===== config.mk =====
export PLATFORM = asap7
export DESIGN_NAME = muldiv_unit
export DESIGN_NICKNAME = d
export VERILOG_FILES = /design/src/rtl/muldiv_unit.sv
export SDC_FILE = /design/constraint.sdc
export NUM_CORES = 1
export LEC_CHECK = 0
export ABC_AREA = 1
export ABC_CLOCK_PERIOD_IN_PS = 310
export BUFFER_PORTS_ARGS = -buffer_cell BUFx2_ASAP7_75t_R
export CORE_ASPECT_RATIO = 1.2
export CORE_MARGIN = 1
export CORE_UTILIZATION = 50
export CORNER = BC
export DETAILED_ROUTE_END_ITERATION = 16
export GPL_ROUTABILITY_DRIVEN = 0
export GPL_TIMING_DRIVEN = 0
export HOLD_SLACK_MARGIN = 5.0
export PLACE_DENSITY = 0.72
export SYNTH_ARGS = -nofsm -noshare
export SYNTH_HDL_FRONTEND = slang
export SYNTH_SLANG_ARGS = --single-unit

===== constraint.sdc =====
# times in ps, capacitances in fF
create_clock -name clk -period 310 [get_ports clk]
set_input_delay 62 -clock clk [delete_from_list [all_inputs] [get_ports clk]]
set_output_delay 62 -clock clk [all_outputs]
set_load 1 [all_outputs]

===== src/rtl/muldiv_unit.sv =====
// Iterative unsigned multiply/divide unit: shift-add multiply, restoring divide,
// one bit per cycle over WIDTH cycles, registered busy/done/result.
module muldiv_unit #(
    parameter int unsigned WIDTH = 32
) (
    input  logic             clk,
    input  logic             rst_n,
    input  logic             start,
    input  logic             flush,
    input  logic [1:0]       op,
    input  logic [WIDTH-1:0] a,
    input  logic [WIDTH-1:0] b,
    output logic             busy,
    output logic             done,
    output logic [WIDTH-1:0] result
);

    localparam int unsigned CNT_W = $clog2(WIDTH);

    typedef enum logic [1:0] {
        IDLE = 2'd0,
        RUN  = 2'd1,
        DONE = 2'd2
    } state_t;

    state_t           state;
    state_t           state_next;
    logic             accept;
    logic             last;

    logic [CNT_W-1:0] count;
    logic [1:0]       op_q;
    logic [WIDTH-1:0] opnd;
    logic [WIDTH-1:0] lo;
    logic [WIDTH:0]   acc;

    logic [WIDTH-1:0] lo_next;
    logic [WIDTH:0]   acc_next;
    logic [WIDTH:0]   mul_sum;
    logic [WIDTH:0]   div_shift;
    logic [WIDTH:0]   div_diff;
    logic             div_ge;

    // One iteration step. Multiply: acc = running high half, lo = multiplier
    // shifting out LSB first while product bits shift in. Divide: acc = partial
    // remainder (WIDTH+1 bits), lo = dividend shifting out MSB first while
    // quotient bits shift in.
    always_comb begin
        mul_sum   = {1'b0, acc[WIDTH-1:0]} + (lo[0] ? {1'b0, opnd} : '0);
        div_shift = {acc[WIDTH-1:0], lo[WIDTH-1]};
        div_diff  = div_shift - {1'b0, opnd};
        div_ge    = (div_shift >= {1'b0, opnd});
        if (op_q[1]) begin
            acc_next = div_ge ? div_diff : div_shift;
            lo_next  = {lo[WIDTH-2:0], div_ge};
        end else begin
            acc_next = {1'b0, mul_sum[WIDTH:1]};
            lo_next  = {mul_sum[0], lo[WIDTH-1:1]};
        end
    end

    always_ff @(posedge clk or negedge rst_n) begin
        if (!rst_n) begin
            state <= IDLE;
        end else begin
            state <= state_next;
        end
    end

    // Next-state decode; flush overrides every transition.
    always_comb begin
        state_next = state;
        accept     = 1'b0;
        last       = 1'b0;
        case (state)
            IDLE: begin
                if (start && !flush) begin
                    state_next = RUN;
                    accept     = 1'b1;
                end
            end
            RUN: begin
                if (!flush && (count == CNT_W'(WIDTH - 1))) begin
                    state_next = DONE;
                    last       = 1'b1;
                end
            end
            DONE:    state_next = IDLE;
            default: state_next = IDLE;
        endcase
        if (flush) begin
            state_next = IDLE;
        end
    end

    // Operand latch, iteration registers and registered outputs.
    always_ff @(posedge clk or negedge rst_n) begin
        if (!rst_n) begin
            count  <= '0;
            op_q   <= '0;
            opnd   <= '0;
            lo     <= '0;
            acc    <= '0;
            result <= '0;
            busy   <= 1'b0;
            done   <= 1'b0;
        end else begin
            busy <= (state_next == RUN);
            done <= (state_next == DONE);
            if (accept) begin
                op_q  <= op;
                opnd  <= op[1] ? b : a;
                lo    <= op[1] ? a : b;
                acc   <= '0;
                count <= '0;
            end else if ((state == RUN) && !flush) begin
                acc   <= acc_next;
                lo    <= lo_next;
                count <= count + CNT_W'(1);
            end
            // High product and remainder live in acc; low product and quotient in lo.
            if (last) begin
                result <= op_q[0] ? acc_next[WIDTH-1:0] : lo_next;
            end
        end
    end

endmodule


==> flow_summary.ini, run 1 <==
[timing]
tightest_slew_ps = 118
fin_skew_ps = 6.76
finalCriticalPeriod_ps = 321
fin_crit_sh = 1.04
relSlewSlack = 0.632
fin_ws_ps = -10.9
fmax_ghz = 3.12
finalSetupViolations = 21
timing.final.hold_violations = 0
slew_violations = 0
grt_setup_unrepaired = yes

[yosys]
synth_seq_cells = 137
synth_common_cells = 272 x NOR2x1, 268 x INVx1, 221 x NAND2x1
ys_seq_area_frac = 0.236
synthCells = 1930
synth_top_area_frac = 0.236
synthesis.area_um2 = 220
yosys.area.top_type = DFFASRHQNx1
synth.most_common_cell = NOR2x1
synth_ff_type = DFFASRHQNx1
synth_cell_types = 36
yosys_warnings = 1
avgSynthCellArea_um2 = 0.114
synth.area.top_cells = DFFASRHQNx1 24%, OAI21x1 11%, NOR2x1 11%, NAND2x1 8.8%, AO21x1 8.6%
ys_async_sr_fraction = 1.00

[setup_path]
required_ps = 352
cp-end-kind = register
reg2reg_depth = 15
worst_setup_path_start_kind = register
reg2reg_to = acc[19]$_DFFE_PN0P_
cp_max_fo = 4
regToRegStartpoint = lo[0]$_DFFE_PN0P_
critPathKind = reg -> reg
crit_arrival_ps = 363
regToRegSetupSlack_ps = -11

[worst_hold_path]
hold_class = in -> async

[cells_and_area]
nNetsFinal = 2370
antennaDiodeCount = 0
nFillCells = 2329
final_cells = 2479
syn_to_final_growth_pct = 18.1
utilization = 0.599
final_layout_size_suffix_gt1_frac = 0.288

[run_status]
status = complete, but fails checks
violations = negative setup slack

[drt]
vias = 18700
drtPass1Iterations = 4
postRouteAntennaNets = 0
dr_wl_m3_um = 3640
wl_m2_um = 2050
drtIter0Drc = 316
routed_wirelength_um = 6650
wl_per_cell_um = 2.68
viasPerCell = 7.55
drc = 0
wl_m4_um = 739

[global_route]
overflow = 0
grt_util_all_layers = 0.151
grt_pass1_wl_um = 9640
grt_pass1_vias = 16800
grt_start_max_net_pins = 56

[power]
p_seq_frac = 0.158
p_per_area_mw_per_mm2 = 22300
power_leakage_nw = 162
power_frac_clock = 0.164
p_int_mw = 2.96
p_sw_mw = 2.84
power_mw = 5.80
combPwrFrac = 0.678
switching_share = 0.490
ir_worst_vdd_v = 0.0102

[die]
initial_core_util = 0.507
dieArea_um2 = 528
die_w_um = 21.1
pin_count = 104
core_um2 = 434
die_y_um = 25.0
num_rows = 84

[clock_tree]
cts.clk_slew.worst_paths_ps = 12
clk_latency_ps = 63
cts_num_sinks = 137
clockRootBuffer = BUFx8
hold_buffers = 0
cts_buffer_depth = 2
numCtsBuffers = 17
htreeDepth = 4
cts_tree = done

[placed_design]
port_buffers = 102
dp_cells = 2338
hpwl_um = 5360
dp_slack_ps = -41.6

[flow_run]
max_cap_violations = 0
==> per-stage QoR <==
stage	hold slack, ps	setup TNS, ps	cell area [µm²]
2_1_floorplan	36.8	0	226
3_3_place_gp	37.8	-1359	238
3_5_place_dp	38.0	-1420	239
4_1_cts	15.3	-96.5	255
5_1_grt	11.1	-328	260
6_report	14.8	-111	260
==> critical path, cell delays in order (launching register included) <==
cell and delay (ps):
DFFASRHQNx1 48, BUFx6f 20, BUFx12f 14, NOR2x2 8
NAND2x2 8, FAx1 30, AOI211x1 28, NOR2x1 27
NAND3x1 19, AOI21x1 20, NAND2x1 14, NAND2x1 12
NOR2x1 10, OAI21x1 18, NAND2x1 10, OAI22x1 9
==> cell families after synthesis <==
| logic type | share of synthesized area |
|---|---|
| AOI/OAI and AO/OA | 0.340 |
| xor gates and xnor gates | 0.0701 |
| adders and majority gates | 0.00245 |
| buffers and inverters | 0.0889 |
| DFF | 0.236 |
| other | 0.000199 |
| and+or+nand+nor | 0.262 |
==> power by group through the flow <==
stage | Sequential (mW) | Combinational, mW | Clock [mW]
floorplan | 0.923 | 3.05 | 0
global placement | 0.957 | 3.44 | 0
detailed placement | 0.955 | 3.47 | 0
CTS | 0.920 | 3.74 | 0.950
global route | 0.923 | 4.04 | 0.975
finish | 0.916 | 3.93 | 0.950
==> cell usage in the layout (no fill, tap or decap), types with 32 or more instances in the layout <==
master	instances
INVx1	253
NOR2x1	248
OAI21x1	216
AO21x1	214
NAND2x1	210
BUFx2	173
AOI21x1	142
DFFASRHQNx1	137
TIEHIx1	137
BUFx3	108
AND2x2	77
XOR2x2	63
OA21x2	51
XNOR2x2	32
==> cell type report <==
| class | instances | area, µm² | area share |
|---|---|---|---|
| multi-input cells | 1426 | 151 | 0.581 |
| well taps | 168 | 4.90 | 0.0189 |
| inverters | 273 | 12.2 | 0.0471 |
| clock inverters | 10 | 1.39 | 0.00533 |
| flip-flops and latches | 137 | 51.9 | 0.200 |
| tie cells | 137 | 5.99 | 0.0231 |
| clock buffers | 22 | 6.25 | 0.0241 |
| repair buffers | 213 | 18.2 | 0.0699 |
| plain buffers | 93 | 8.05 | 0.0310 |
==> metal layers <==
metal	vias to the layer above	part of all wire	track usage
M3	1426	0.55	0.352
M2	10300	0.31	0.306
M7	-	0	0
M5	0	0.032	0.0361
M1	6838	-	-
M4	159	0.11	0.0292
M6	0	0	0
==> sequential cells by signal, summed over array words and instances, names as in the netlist <==
register  cells
acc          32
count         5
done          1
lo           32
op_q          2
opnd         32
result       32
state         1
==> how the worst max path moves through the flow <==
| stage | start | end | slack, ps |
|---|---|---|---|
| 2_1_floorplan | lo[0]$_DFFE_PN0P_ | result[17]$_DFFE_PN0P_ | 3 |
| 3_3_place_gp | lo[0]$_DFFE_PN0P_ | result[27]$_DFFE_PN0P_ | -39 |
| 3_5_place_dp | lo[0]$_DFFE_PN0P_ | result[17]$_DFFE_PN0P_ | -42 |
| 4_1_cts | lo[0]$_DFFE_PN0P_ | result[17]$_DFFE_PN0P_ | -10 |
| 5_1_grt | lo[0]$_DFFE_PN0P_ | acc[19]$_DFFE_PN0P_ | -16 |
| 6_report | lo[0]$_DFFE_PN0P_ | acc[19]$_DFFE_PN0P_ | -11 |
==> timing repair <==
| action | CTS | global route |
|---|---|---|
| setup buffers | 66 | 42 |
| gates resized for setup | 54 | 19 |
| endpoints found under the setup margin | 64 | 58 |
| pin swaps | 50 | 29 |
| gates cloned | 2 | 0 |
Note: power is estimated with default switching activity, not from simulation.
==> run 2, diff against run 1 <==
--- a/config.mk
+++ b/config.mk
@@ -6,7 +6,7 @@
 export NUM_CORES = 1
 export LEC_CHECK = 0
 export ABC_AREA = 1
-export ABC_CLOCK_PERIOD_IN_PS = 310
+export ABC_CLOCK_PERIOD_IN_PS = 353
 export BUFFER_PORTS_ARGS = -buffer_cell BUFx2_ASAP7_75t_R
 export CORE_ASPECT_RATIO = 1.2
 export CORE_MARGIN = 1
@@ -16,7 +16,8 @@
 export GPL_ROUTABILITY_DRIVEN = 0
 export GPL_TIMING_DRIVEN = 0
 export HOLD_SLACK_MARGIN = 5.0
-export PLACE_DENSITY = 0.72
+export PLACE_DENSITY = 0.7
+export RECOVER_POWER = 25
 export SYNTH_ARGS = -nofsm -noshare
 export SYNTH_HDL_FRONTEND = slang
 export SYNTH_SLANG_ARGS = --single-unit
==> constraint.sdc (replaced) <==
# times in ps, capacitances in fF
create_clock -name clk -period 353 [get_ports clk]
set_input_delay 52.95 -clock clk [delete_from_list [all_inputs] [get_ports clk]]
set_output_delay 52.95 -clock clk [all_outputs]
set_load 1 [all_outputs]
==> flow_summary.ini, run 2 (same netlist as run 1, synthesis figures left out) <==
[power]
switching_share = 0.498
power_frac_clock = 0.174
power_mw = 4.76
power_leakage_nw = 148
combPwrFrac = 0.651
p_sw_mw = 2.37
ir_worst_vdd_v = 0.00758
p_per_area_mw_per_mm2 = 19300
p_int_mw = 2.39
p_seq_frac = 0.175

[global_route]
grt_start_max_net_pins = 56
grt_pass1_wl_um = 9300
grt_pass1_vias = 16200
overflow = 0
grt_util_all_layers = 0.145

[die]
dieArea_um2 = 528
initial_core_util = 0.507
pin_count = 104
die_y_um = 25.0
core_um2 = 434
die_w_um = 21.1
num_rows = 84

[setup_path]
crit_start = opnd[21]$_DFFE_PN0P_
worst_setup_path_start_kind = register
crit_arrival_ps = 395
cp-end-kind = register
regToRegStartpoint = opnd[21]$_DFFE_PN0P_
cp_max_fo = 10
required_ps = 402
critPathKind = reg -> reg

[clock_tree]
clk_latency_ps = 65
clockRootBuffer = BUFx8
numCtsBuffers = 17
htreeDepth = 4
cts_tree = done
cts_num_sinks = 137
cts_buffer_depth = 2
cts.clk_slew.worst_paths_ps = 11

[drt]
vias = 18000
wl_per_cell_um = 2.70
drc = 0
postRouteAntennaNets = 0
drtPass1Iterations = 4
viasPerCell = 7.55
drtIter0Drc = 305
routed_wirelength_um = 6410

[timing]
tightest_slew_ps = 227
slew_violations = 0
fmax_ghz = 2.89
grt_setup_unrepaired = no
finalCriticalPeriod_ps = 346
fin_skew_ps = 9.43
finalSetupViolations = 0
timing.final.hold_violations = 0
relSlewSlack = 0.290
fin_crit_sh = 0.980
tns_ps = 0

[worst_hold_path]
hold_class = in -> reg
hp-start = a[19]

[cells_and_area]
final_layout_size_suffix_gt1_frac = 0.232
syn_to_final_growth_pct = 12.0
antennaDiodeCount = 0
nNetsFinal = 2270
layout_common_cells = 272 x NOR2x1, 268 x INVx1, 221 x NAND2x1, 216 x OAI21x1, 215 x AO21x1
nFillCells = 2447
mostFrequentLayoutCell = NOR2x1

[run_status]
status = finished, final reports clean

[placed_design]
hpwl_um = 5400
port_buffers = 102

[flow_run]
max_cap_violations = 0
==> run 2: cell count changes in the layout (fill, tap and decap cells not counted), moves of 9 or more <==
cell / before / now
INVx2: 19 / 5
INVx1: 253 / 268
BUFx6f: 15 / 6
NOR2x1: 248 / 272
NAND2x1: 210 / 221
NAND2x2: 17 / 6
NOR2x2: 31 / 7
BUFx3: 108 / 20
==> run 2: path summary, 6_finish.rpt <==
check	endpoint	cells past startpoint	slack, ps
max reg2reg	result[12]$_DFFE_PN0P_	14	7
max in group asynchronous	acc[3]$_DFFE_PN0P_	3	180
min in group asynchronous	result[20]$_DFFE_PN0P_	2	20
min reg2reg	result[7]$_DFFE_PN0P_	1	39
max	result[12]$_DFFE_PN0P_	14	7
min	opnd[19]$_DFFE_PN0P_	4	15
==> run 2: what timing repair did <==
item                       4_1_cts  5_1_grt
hold buffers                     1        1
setup buffers                    2        5
hold endpoints to repair         9        1
pin swaps                        3        6
gates resized for setup          0        2
setup endpoints to repair       16       25
==> run 2: critical path, stage by stage (launching register included) <==
cell	delay, ps
DFFASRHQNx1	62
XOR2x2	37
NOR2x1	17
AND2x2	23
INVx1	8
NOR2x1	12
NAND2x1	9
OAI21x1	14
INVx1	9
NAND2x1	35
BUFx3	34
NOR2x1	13
OAI21x1	19
OAI21x1	15
NAND2x1	11
==> run 2: cell type report <==
cell class / count / area [µm²] / area share
multi-input combinational: 1426 / 148 / 0.602
sequential: 137 / 51.9 / 0.211
inverter: 273 / 12.0 / 0.0488
timing repair buffer: 113 / 8.34 / 0.0339
buffer: 93 / 7.60 / 0.0308
clock buffer: 21 / 6.18 / 0.0251
tie: 137 / 5.99 / 0.0243
tap: 168 / 4.90 / 0.0199
clock inverter: 11 / 0.991 / 0.00402
==> run 2: through the flow <==
stage	instances	setup slack (ps)	hold slack (ps)	utilization	instance area [µm²]
after floorplan	2066	37.7	36.0	-	226
after global placement	2336	-11.4	38.0	0.549	238
after detailed placement	2338	-16.5	38.2	0.551	239
after CTS	2373	1.92	5.01	0.568	246
after global routing	2379	0.977	15.3	0.568	246
final	2379	7.03	14.8	0.568	246
==> run 2: layer usage <==
metal | vias up | GRT usage | routed length [µm] | share of wire
M1 | 6639 | - | - | -
M2 | 9965 | 0.297 | 2060 | 0.32
M3 | 1215 | 0.337 | 3510 | 0.55
M4 | 149 | 0.0299 | 645 | 0.10
M5 | 0 | 0.0349 | 198 | 0.031
M6 | 0 | 0 | 0 | 0
M7 | - | 0 | 0 | 0
==> run 2: power by group through the flow <==
| stage | Clock, mW | Combinational, mW | Sequential, mW |
|---|---|---|---|
| floorplan | 0 | 2.68 | 0.811 |
| finish | 0.829 | 3.10 | 0.831 |
| detailed placement | 0 | 3.04 | 0.837 |
| global placement | 0 | 3.02 | 0.839 |
| global route | 0.848 | 3.19 | 0.838 |
| CTS | 0.829 | 3.05 | 0.827 |
==> run 3, diff against run 2 <==
--- a/config.mk
+++ b/config.mk
@@ -9,7 +9,7 @@
 export ABC_CLOCK_PERIOD_IN_PS = 353
 export BUFFER_PORTS_ARGS = -buffer_cell BUFx2_ASAP7_75t_R
 export CORE_ASPECT_RATIO = 1.2
-export CORE_MARGIN = 1
+export CORE_MARGIN = 1.5
 export CORE_UTILIZATION = 50
 export CORNER = BC
 export DETAILED_ROUTE_END_ITERATION = 16
==> flow_summary.ini, run 3 (same netlist as run 1, synthesis figures left out) <==
[run_status]
status = finished, final reports clean

[cells_and_area]
nNetsFinal = 2272
multi_input_area_um2 = 148
layout_common_cells = 272 x NOR2x1, 268 x INVx1, 220 x NAND2x1, 216 x OAI21x1, 215 x AO21x1
antennaDiodeCount = 0
nFillCells = 2385
final_area_um2 = 246
utilization = 0.569
layout.area.seq_um2 = 51.9
syn_to_final_growth_pct = 12.1
mostFrequentLayoutCell = NOR2x1
final_layout_size_suffix_gt1_frac = 0.233

[setup_path]
critPathKind = reg -> reg
crit_arrival_ps = 393
required_ps = 399
worst_setup_path_start_kind = register
cp_max_fo = 10
regToRegStartpoint = opnd[21]$_DFFE_PN0P_
cp-end-kind = register
crit_start = opnd[21]$_DFFE_PN0P_

[timing]
finalCriticalPeriod_ps = 347
finalSetupViolations = 0
fmax_ghz = 2.88
fin_crit_sh = 0.984
grt_setup_unrepaired = no
timing.final.hold_violations = 0
fin_skew_ps = 6.40
tightest_slew_ps = 187
relSlewSlack = 0.417
slew_violations = 0

[clock_tree]
cts_buffer_depth = 2
numCtsBuffers = 17
clk_latency_ps = 62
cts_num_sinks = 137
cts.clk_slew.worst_paths_ps = 11
clockRootBuffer = BUFx8
htreeDepth = 4
cts_tree = done

[power]
power_leakage_nw = 148
p_per_area_mw_per_mm2 = 19100
ir_worst_vdd_v = 0.00618
power_mw = 4.71

[die]
die_y_um = 26.0
core_um2 = 434
initial_core_util = 0.507
dieArea_um2 = 575
pin_count = 104
num_rows = 84
die_w_um = 22.1

[global_route]
grt_pass1_vias = 16100
grt_pass1_wl_um = 9410
grt_start_max_net_pins = 53
overflow = 0
grt_util_all_layers = 0.135

[drt]
drc = 0
postRouteAntennaNets = 0
routed_wirelength_um = 6500
viasPerCell = 7.62
vias = 18100
wl_per_cell_um = 2.73
wl_m2_um = 2120
wl_m4_um = 656
drtIter0Drc = 276
dr_wl_m3_um = 3560
drtPass1Iterations = 5

[placed_design]
hpwl_um = 5440
port_buffers = 102
dpl-instance-area_um2 = 239

[worst_hold_path]
hold_class = in -> reg
hp-start = a[18]

[flow_run]
max_cap_violations = 0
-- run 3: through the flow --
step,hold slack [ps],cells,setup WS (ps),setup TNS (ps)
detailed placement,38.2,2338,-14.4,-99.5
floorplan,36.0,2066,37.7,0
finish,16.4,2381,5.79,0
CTS,7.15,2374,5.03,0
global route,15.4,2381,0.634,0
global placement,37.9,2336,-10.5,-64.1
-- run 3: final cells by class --
type | instances | area share
Clock buffer | 19 | 0.0221
Timing Repair Buffer | 115 | 0.0356
Tap cell | 168 | 0.0199
Multi-Input combinational cell | 1426 | 0.602
Tie cell | 137 | 0.0243
Clock inverter | 13 | 0.00556
Sequential cell | 137 | 0.211
Buffer | 93 | 0.0308
Inverter | 273 | 0.0487
-- run 3: critical path, stage by stage, from the launching register on --
cell and delay (ps):
DFFASRHQNx1 61, XOR2x2 37, NOR2x1 17, AND2x2 23, INVx1 8, NOR2x1 13, NAND2x1 10, OAI21x1 13
INVx1 8, NAND2x1 36, BUFx3 35, NOR2x1 13, OAI21x1 18, OAI21x1 16, NAND2x1 12
-- run 3: path summary, 6_finish.rpt --
kind	slack, ps	end	cells past startpoint
worst max-delay path	6	result[12]$_DFFE_PN0P_	14
worst min-delay path	16	opnd[18]$_DFFE_PN0P_	4
worst max register to register	6	result[12]$_DFFE_PN0P_	14
worst min register to register	38	result[1]$_DFFE_PN0P_	1
max in group asynchronous	144	opnd[5]$_DFFE_PN0P_	3
min in group asynchronous	24	result[24]$_DFFE_PN0P_	1
-- run 3: power by group --
part	switching, mW	internal, mW
combinational	1.90	1.20
sequential	0.166	0.666
clock	0.311	0.462
-- run 3: what timing repair did --
action,in CTS,in global routing
hold buffers,1,0
endpoints found under the setup margin,17,30
pin swaps,3,8
hold endpoints to repair,1,0
setup buffers,3,7
resized for setup,0,3
-- run 3: metal layers --
metal,vias to the layer above,track usage,part of all wire
M1,6643,-,-
M2,10100,0.282,0.33
M3,1273,0.311,0.55
M4,147,0.0275,0.10
M5,4,0.0255,0.025
M6,2,0,0.00015
M7,-,0.00165,0.0014
